<file path="config.mk">
export PLATFORM = ihp-sg13g2
export DESIGN_NAME = mem_arbiter
export DESIGN_NICKNAME = d
export VERILOG_FILES = /design/src/rtl/mem_arbiter.sv
export SDC_FILE = /design/constraint.sdc
export NUM_CORES = 1
export LEC_CHECK = 0
export ABC_AREA = 1
export BUFFER_PORTS_ARGS = -buffer_cell sg13g2_buf_2
export CAP_MARGIN = 40
export CORE_MARGIN = 24
export CORE_UTILIZATION = 38
export DETAILED_ROUTE_END_ITERATION = 8
export PLACE_DENSITY = 0.75
export SLEW_MARGIN = 10
export SYNTH_ARGS = -nofsm -noshare
export SYNTH_HDL_FRONTEND = slang
export SYNTH_SLANG_ARGS = --single-unit
</file>
<file path="constraint.sdc">
create_clock -name clk -period 1.2 [get_ports clk]
set_input_delay 0.06 -clock clk [delete_from_list [all_inputs] [get_ports clk]]
set_output_delay 0.06 -clock clk [all_outputs]
set_load 0.005 [all_outputs]
</file>
<file path="src/rtl/mem_arbiter.sv">
// Two-requester arbiter in front of a single-port RAM with 1-cycle registered read.
// Clears the RAM after reset, then arbitrates with a bounded-burst owner priority.
module mem_arbiter #(
   parameter int unsigned  DEPTH     = 128,
   parameter int unsigned  WIDTH     = 16,
   parameter int unsigned  MAX_BURST = 4,
   localparam int unsigned AWIDTH    = $clog2(DEPTH)
) (
   input  logic              clk,
   input  logic              rst,
   input  logic [1:0]        req,
   input  logic [1:0]        we,
   input  logic [AWIDTH-1:0] addr [2],
   input  logic [WIDTH-1:0]  wdata [2],
   output logic [1:0]        gnt,
   output logic [1:0]        rvalid,
   output logic [WIDTH-1:0]  rdata,
   output logic              init_done,
   output logic              mem_wr,
   output logic [AWIDTH-1:0] mem_addr,
   output logic [WIDTH-1:0]  mem_din,
   input  logic [WIDTH-1:0]  mem_dout
);

   localparam int unsigned       BW       = $clog2(MAX_BURST + 1);
   localparam logic [BW-1:0]     BurstMax = BW'(MAX_BURST);
   localparam logic [AWIDTH-1:0] LastAddr = AWIDTH'(DEPTH - 1);

   typedef enum logic {StInit, StRun} state_e;

   state_e            state_q, state_d;
   logic [AWIDTH-1:0] clr_q, clr_d;
   logic              owner_q, owner_d;
   logic [BW-1:0]     burst_q, burst_d;
   logic              init_done_q, init_done_d;
   logic [1:0]        rvalid_q, rvalid_d;
   logic              sel;

   always_comb begin
      state_d     = state_q;
      clr_d       = clr_q;
      owner_d     = owner_q;
      burst_d     = burst_q;
      init_done_d = init_done_q;
      rvalid_d    = '0;
      gnt         = '0;
      sel         = 1'b0;
      mem_wr      = 1'b0;
      mem_addr    = '0;
      mem_din     = '0;
      case (state_q)
         StInit: begin
            mem_wr   = 1'b1;
            mem_addr = clr_q;
            clr_d    = clr_q + 1'b1;
            if (clr_q == LastAddr) begin
               state_d     = StRun;
               init_done_d = 1'b1;
               clr_d       = '0;
            end
         end
         StRun: begin
            // On contention the owner keeps the port only mid-burst; otherwise it alternates.
            if (&req) begin
               if (burst_q != '0 && burst_q < BurstMax) sel = owner_q;
               else sel = ~owner_q;
               gnt = sel ? 2'b10 : 2'b01;
            end else if (req[0]) begin
               sel = 1'b0;
               gnt = 2'b01;
            end else if (req[1]) begin
               sel = 1'b1;
               gnt = 2'b10;
            end
            if (gnt != '0) begin
               mem_wr   = we[sel];
               mem_addr = addr[sel];
               mem_din  = wdata[sel];
               rvalid_d = gnt & ~we;
               if (sel == owner_q) begin
                  burst_d = (burst_q == BurstMax) ? burst_q : burst_q + 1'b1;
               end else begin
                  owner_d = sel;
                  burst_d = BW'(1);
               end
            end else begin
               burst_d = '0;
            end
         end
         default: state_d = StInit;
      endcase
      if (rst) begin
         gnt    = '0;
         mem_wr = 1'b0;
      end
   end

   always_ff @(posedge clk) begin
      if (rst) begin
         state_q     <= StInit;
         clr_q       <= '0;
         owner_q     <= 1'b1;
         burst_q     <= '0;
         init_done_q <= 1'b0;
         rvalid_q    <= '0;
      end else begin
         state_q     <= state_d;
         clr_q       <= clr_d;
         owner_q     <= owner_d;
         burst_q     <= burst_d;
         init_done_q <= init_done_d;
         rvalid_q    <= rvalid_d;
      end
   end

   // A read accepted just before reset must not surface during the reset cycle.
   assign rvalid    = rst ? 2'b00 : rvalid_q;
   assign rdata     = mem_dout;
   assign init_done = init_done_q;

endmodule

</file>
==> results of run 1 <==
[where the power goes]
group	internal, uW	switching, uW
Sequential	679	3.34
Combinational	97.5	75.7
Clock	155	130
[kinds of logic after synthesis]
logic type | after synthesis
flip-flops | 15
buffers and inverters | 52
XOR/XNOR | 1
other | 1
AND/OR/NAND/NOR | 65
multiplexers | 1
AO/OA/AOI/OAI | 62
[sequential cells by signal (all words and copies together) (netlist names)]
register,count
burst_q,3
clr_q,7
init_done,1
owner_q,1
rvalid_q,2
state_q,1
[routing by layer]
metal   routed length, um  GRT usage
Metal2               3960      0.149
Metal4                117    0.00118
Metal3               2840     0.0898
Metal5                  0          0
[cell type report]
type                       instances  area [sq um]
clock inverter                     1          5.44
tie                               15           109
sequential                        15           742
timing repair buffer             118          1160
fill                             328          2130
multi-input combinational        129          1200
inverter                          25           136
clock buffer                       5          72.6
[metrics by stage]
step,setup slack (ps),setup TNS (ps)
6_report,-57.4,-788
5_1_grt,-135,-2860
4_1_cts,-48.0,-639
3_5_place_dp,1.39,0
3_3_place_gp,44.1,0
2_1_floorplan,74.9,0
[synthesized netlist by cell type, types with 2 or more instances]
library cell  number
o21ai_1           32
a21oi_1           28
inv_1             25
buf_1             24
nand2_1           16
dfrbpq_1          15
nor2_1            10
nand2_2            9
nor2b_1            7
nor3_1             7
nand3_1            5
and2_1             2
nor2_2             2
nor4_1             2
[worst register-to-register path, stage by stage, from the launching register on]
cell      delay [ps]
dfrbpq_2         190
nor2_2            90
o21ai_1           90
nand2_2           50
nand2_2           60
nand2_2           70
buf_1             90
buf_2             70
nand2_2           40
nand2_2           40
nand3_1          120
nand2_2           90
nand2_2           60
a21oi_2           60
[path summary, 6_finish.rpt]
kind                            cells after the start          end
worst max-delay path                               10       mem_wr
worst min-delay path                                2  rvalid_q[0]
worst max register to register                     13   burst_q[0]
worst min register to register                      2    init_done
[what timing repair did]
item / 4_1_cts / 5_1_grt
hold endpoints to repair: 1 / 0
pin swaps: 5 / 7
hold buffers: 1 / 0
gates resized for setup: 19 / 11
endpoints found under the setup margin: 24 / 28
setup buffers: 7 / 5
==> flow_summary.ini, run 1 <==
[status]
status = finished with violations
violations = setup timing

[timing]
rsz0062_at_grt = true
worstMarginPinSlew_ps = 173
finalCritPeriodShare = 1.05
fin_skew_ps = 4.81
layout_setup_ws_ps = -57.4
max_slew_margin = 0.931
period_needed_ps = 1260
hold_slack_ps = 15.6
slew_viol_final = 0
fmax_mhz = 795
drv_fanout = 0
setup_viol = 27
timing_hold_violations_final = 0

[finish]
n_antenna_cell = 0
final_core_util = 0.617
layout_commonest_cell = buf_2
postLayoutCellArea_sq_mm = 0.00342
nNetsFinal = 377
syn_to_final_growth_pct = 49.9
drive_gt1_frac = 0.380
fin_cells = 308
final_cell_mix = 83 x buf_2, 32 x o21ai_1, 28 x a21oi_1

[drt]
vias = 1537
wl_mm = 6.92
drtAntennaViolNets = 0
routedWlPerCell_um = 22.5
drc = 0
dr.first_iter.drc_count = 58
routed_via_density = 4.99
drt_first_pass_iters = 4

[synth]
netlist_area_sq_mm = 0.00228
post_synth_and_or_nand_nor_area_fraction = 0.254
ys_seq_elements = 15
yosys.area.top_type_share = 0.322
synth_ff_type = dfrbpq_1
synth.area.mux_share = 0.00795
synth.area.top_cells = dfrbpq_1 32%, o21ai_1 13%, a21oi_1 11%
netlist_instances = 197
syn_area_per_cell_sq_um = 11.6
ys_seq_area_frac = 0.322
ys_warn_count = 1
synth-xor-area-share = 0.00636
synth_comb_area_leader = simple AND/OR/NAND/NOR gates
synth_top_area_cell = dfrbpq_1
synth_cell_types = 27
synth_compound_area_frac = 0.250

[floorplan]
core_area_sq_mm = 0.00555
n_tap_cell = 0
ios = 113
rows = 19
initial_core_util = 0.411
die_h_um = 126
die_x_um = 126
die_area_sq_mm = 0.0158

[critical_path]
cp_max_fo = 6
r2r_start = burst_q[0]
rrSetupSlack_ps = -50
crit_chain = nor2_2, o21ai_1, nand2_2, nand2_2, nand2_2, buf_8, buf_8, o21ai_1, a21oi_1, buf_2
worstPathRequired_ps = 1140
worst_ep_arrival_time_ps = 1200
path_common_cell = nand2_2
path_class = reg -> out
path_delay_family = buffers and inverters
start_kind = flop
critPathBufInv = 3
cp-end-kind = output pin
max_stage_delay_ps = 190
crit_path_start = burst_q[0]
cp_slowest_cell = dfrbpq_2

[global_routing]
grt_antenna_before_repair = 0
grt_overflow = 0
grt_pass1_vias = 1500
groute.usage.overall = 0.0584
grt_max_degree = 9
grt_first_pass_wirelength_mm = 9.96

[power]
power_uw = 1140
power_density_mw_per_mm2 = 334
ir_drop_v = 0.00544
p_leak_uw = 0.152

[place]
placed_cells = 289
globalplace.congestion = 0.582
placed_cell_area_sq_mm = 0.00307
io_buffers = 80
dp_hpwl_mm = 5.72

[min_path]
min_from = we[0]
worstHoldPathType = in -> reg

[clock_tree]
cts.sinks = 15
htree_levels = 2
cts_tree = done
clk_pin_slew_ps = 40
clk_latency_ps = 190
cts_inserted_buffers = 5
cts_buffer_depth = 2
ctsRootBufferMaster = buf_4

[flow_run]
cap_violations = 0
Note: power is estimated with default switching activity, not from simulation.
==> inputs of run 2 (changes only) <==
Settings changed: CORE_UTILIZATION 38 to 42, PLACE_DENSITY 0.75 to 0.79.
Clock period 1.2 ns to 1.3 ns, I/O delays scaled along.
==> run 2 against run 1 <==
The flow now finishes without violations. Worst hold slack about the same. Power down 9.9%. Sequential share of layout area up 1.2 points. Clock skew about the same. Core utilization up 3.2 points. Worst setup slack better by 91 ps. Design area down 5.2%. Sequential power down 7.8%. Clock-buffer cell count unchanged. Register-to-register slack better by 160 ps. Clock power down 9.8%.
==> flow_summary.ini, run 2 (synthesis results as in run 1) <==
[place]
placed_cell_area_sq_mm = 0.00302
globalplace.congestion = 0.517
dp_slack_ps = 48.4
dp_hpwl_mm = 5.74
io_buffers = 80

[clock_tree]
clk_pin_slew_ps = 40
cts_tree = done
ctsRootBufferMaster = buf_4
clk_latency_ps = 180
cts_buffer_depth = 2
cts.sinks = 15
cts_inserted_buffers = 5
htree_levels = 2

[finish]
final_cell_mix = 82 x buf_2, 32 x o21ai_1, 28 x a21oi_1
multi_input_area_sq_mm = 0.00118
nNetsFinal = 362
regArea_sq_um = 742
layout_commonest_cell = buf_2
drive_gt1_frac = 0.386
postLayoutCellArea_sq_mm = 0.00324
syn_to_final_growth_pct = 42.1
largestRegisters = clr_q x7, burst_q x3, rvalid_q x2
largest_register = clr_q
n_antenna_cell = 0
largest_reg_flops = 7
fillCellCount = 277

[floorplan]
initial_core_util = 0.457
die_h_um = 122
n_tap_cell = 0
die_x_um = 122
ios = 113
rows = 18
die_area_sq_mm = 0.0148
core_area_sq_mm = 0.00500

[timing]
fin_skew_ps = 4.86
layout_setup_ws_ps = 33.5
worstMarginPinSlew_ps = 204
finalCritPeriodShare = 0.974
timing_hold_violations_final = 0
max_slew_margin = 0.919
rsz0062_at_grt = true
setup_viol = 0
fin_setup_tns_ps = 0
slew_viol_final = 0
hold_slack_ps = 15.7
drv_fanout = 0
period_needed_ps = 1270
fmax_mhz = 790

[drt]
dr.first_iter.drc_count = 69
wl_mm = 6.82
drtAntennaViolNets = 0
drt_first_pass_iters = 4
vias = 1508
drc = 0
routedWlPerCell_um = 23.3
routed_via_density = 5.15

[critical_path]
cp_max_fo = 8
cp-end-kind = output pin
start_kind = flop
worstPathRequired_ps = 1240
worst_ep_arrival_time_ps = 1200
path_class = reg -> out

[power]
swShare = 0.176
pwr-share-comb = 0.138
seqPwrFrac = 0.613
switching_power_uw = 182
p_leak_uw = 0.129
ir_drop_v = 0.00632
pwr-share-clk = 0.250
p_int_uw = 847
power_density_mw_per_mm2 = 317

[global_routing]
grt_max_degree = 9
grt_antenna_before_repair = 0
grt_overflow = 0
grt_first_pass_wirelength_mm = 9.83
grt_pass1_vias = 1424
groute.usage.overall = 0.0628

[status]
status = finished clean

[flow_run]
cap_violations = 0

[min_path]
worstHoldPathType = in -> reg
run 2: timing repair:
| item | in CTS | in global routing |
|---|---|---|
| setup buffers | 1 | 4 |
| setup endpoints to repair | 22 | 25 |
| cloned | 0 | 0 |
| hold buffers | 0 | 0 |
| resized for setup | 10 | 13 |
| endpoints found under the hold margin | 0 | 0 |
| pin swaps | 2 | 8 |
run 2: critical path, cell delays in order, from the launching register on:
cell and delay [ps]:
dfrbpq_2 200, nor2_2 50, o21ai_1 120, nand2_2 70, nand2_2 60, nand2_2 90, buf_8 120, buf_4 80
o21ai_1 100, a21oi_1 50, buf_2 80
run 2: power by group through the flow:
stage	Combinational (uW)	Sequential, uW	Clock [uW]
2_1_floorplan	67.6	635	0
3_3_place_gp	121	636	0
3_5_place_dp	123	636	0
4_1_cts	127	630	264
5_1_grt	157	630	281
6_report	142	630	257
run 2: through the flow:
| stage | power [uW] | cells | util |
|---|---|---|---|
| 6_report | 1030 | 293 | 0.649 |
| 5_1_grt | 1070 | 293 | 0.649 |
| 4_1_cts | 1020 | 289 | 0.628 |
| 3_5_place_dp | 759 | 282 | 0.605 |
| 3_3_place_gp | 757 | 282 | 0.605 |
| 2_1_floorplan | 703 | 211 | - |
run 2: routing by layer:
metal / share of wire / GRT usage / routed length [um]
Metal5: 0 / 0 / 0
Metal4: 0.033 / 0.000647 / 227
Metal3: 0.36 / 0.0828 / 2430
Metal2: 0.61 / 0.180 / 4160
run 2: area by class of cell:
cell class	count	area share
Inverter	25	0.0420
Clock buffer	5	0.0224
Timing Repair Buffer	103	0.307
Tie cell	15	0.0336
Clock inverter	1	0.00168
Sequential cell	15	0.229
Multi-Input combinational cell	129	0.365
run 2: path summary, 6_finish.rpt:
kind | from | to | slack, ps | cells past startpoint
worst max-delay path | burst_q[1] | mem_din[15] | 30 | 10
worst min-delay path | we[1] | rvalid_q[1] | 20 | 2
worst max register to register | burst_q[1] | burst_q[0] | 110 | 11
worst min register to register | init_done | init_done | 300 | 2
==> inputs of run 3 (changes only) <==
Settings changed: CTS_BUF_LIST set to sg13g2_buf_16.
==> run 3 against run 2 <==
Sequential power is essentially flat. Clock-buffer cell count is the same. Worst setup slack gained 40 ps. Critical endpoint unchanged. Largest cell class unchanged.
==> flow_summary.ini, run 3 (synthesis results as in run 1) <==
[critical_path]
crit_path_start = burst_q[0]
crit_chain = nor2_2, nor3_2, nor2b_2, nand2_2, nand2_2, nand2_2, buf_8, buf_2, o21ai_1, a21oi_1, buf_2
r2r_start = burst_q[0]
worstPathRequired_ps = 1240
path_class = reg -> out
start_kind = flop
cp_slowest_cell = dfrbpq_2
cp_max_fo = 8
cp-end-kind = output pin
path_common_cell = nand2_2
max_stage_delay_ps = 200
worst_ep_arrival_time_ps = 1160

[timing]
fmax_mhz = 815
layout_setup_ws_ps = 73.2
setup_viol = 0
slew_viol_final = 0
rsz0062_at_grt = true
worstMarginPinSlew_ps = 215
max_slew_margin = 0.914
finalCritPeriodShare = 0.944
timing_hold_violations_final = 0
period_needed_ps = 1230
hold_slack_ps = 68.5
fin_setup_tns_ps = 0
fin_skew_ps = 2.33
drv_fanout = 0

[global_routing]
use_metal2 = 0.182
grt_pass1_vias = 1406
metal4_usage = 0
grt_max_degree = 9
grt_first_pass_wirelength_mm = 9.81
busiest_layer = Metal2
groute.usage.overall = 0.0633
grt_antenna_before_repair = 0
grt_overflow = 0
grt_util_metal3 = 0.0831

[finish]
nNetsFinal = 362
largest_reg_flops = 7
layout_commonest_cell = buf_2
final_cell_mix = 83 x buf_2, 32 x o21ai_1, 28 x a21oi_1
largest_register = clr_q
drive_gt1_frac = 0.379
n_antenna_cell = 0
syn_to_final_growth_pct = 46.8
largestRegisters = clr_q x7, burst_q x3, rvalid_q x2
fillCellCount = 263
fin_cells = 293

[clock_tree]
ctsRootBufferMaster = buf_16
cts_inserted_buffers = 5
clk_pin_slew_ps = 20
cts_buffer_depth = 2
cts.sinks = 15
htree_levels = 2
clk_latency_ps = 130
cts_tree = done

[place]
placed_cells = 282
io_buffers = 80
globalplace.congestion = 0.517
dp_hpwl_mm = 5.74
dp_slack_ps = 48.4

[floorplan]
initial_core_util = 0.457
die_area_sq_mm = 0.0148
die_h_um = 122
ios = 113
rows = 18
n_tap_cell = 0
core_area_sq_mm = 0.00500
die_x_um = 122

[power]
pwr-share-comb = 0.089
switching_power_uw = 243
p_int_uw = 1260
swShare = 0.162
power_density_mw_per_mm2 = 449
seqPwrFrac = 0.421
power_uw = 1500
p_leak_uw = 0.128
pwr-share-clk = 0.490
ir_drop_v = 0.00702

[min_path]
min_from = we[1]
worstHoldPathType = in -> reg

[drt]
routed_via_density = 5.09
drc = 0
drt_first_pass_iters = 4
routedWlPerCell_um = 23.2
drtAntennaViolNets = 0
dr.first_iter.drc_count = 94
vias = 1492
wl_mm = 6.81

[status]
status = finished clean

[flow_run]
cap_violations = 0
[run 3: changes by cell type in the layout (fill, tap and decap cells not counted)]
cell,before,now
buf_4,11,5
buf_16,1,5
buf_1,13,14
buf_2,82,83
dfrbpq_1,11,12
dfrbpq_2,4,3
[run 3: worst max-delay path: cells and delay by family, from the launching register on]
kind,cells,cell delay [ps]
buffers and inverters,3,290
and+or+nand+nor,6,390
AOI/OAI and AO/OA,2,150
DFF,1,200
[run 3: stage by stage]
stage,utilization,area (sq um)
6_report,0.671,3350
5_1_grt,0.671,3350
4_1_cts,0.654,3270
3_5_place_dp,0.605,3020
3_3_place_gp,0.605,3020
2_1_floorplan,-,2380
[run 3: cell type report]
| cell class | instances | area (sq um) | share of cell area |
|---|---|---|---|
| flip-flops and latches | 15 | 740 | 0.221 |
| repair buffers | 103 | 951 | 0.284 |
| clock inverters | 1 | 5.44 | 0.00162 |
| clock buffers | 5 | 227 | 0.0677 |
| inverters | 25 | 136 | 0.0406 |
| multi-input cells | 129 | 1180 | 0.353 |
| tie cells | 15 | 109 | 0.0325 |
[run 3: what timing repair did]
action                     CTS  global route
resized for setup            6            11
setup buffers                0             5
hold buffers                 0             0
pin swaps                    1             5
setup endpoints to repair   15            25
[run 3: worst paths after layout]
path / end / slack (ps) / depth (start not counted)
setup / recovery: mem_din[15] / 70 / 11
hold / removal: rvalid_q[1] / 70 / 2
setup reg to reg: burst_q[1] / 120 / 13
hold reg to reg: init_done / 290 / 2
[run 3: power by group through the flow]
stage	Combinational, uW	Sequential [uW]	Clock, uW
2_1_floorplan	67.6	635	0
3_3_place_gp	121	636	0
3_5_place_dp	123	636	0
4_1_cts	126	632	750
5_1_grt	149	633	764
6_report	134	633	737
[run 3: metal layers]
metal	vias up	wire, um
Metal1	815	-
Metal2	649	4280
Metal3	28	2420
Metal4	0	111
Metal5	-	0
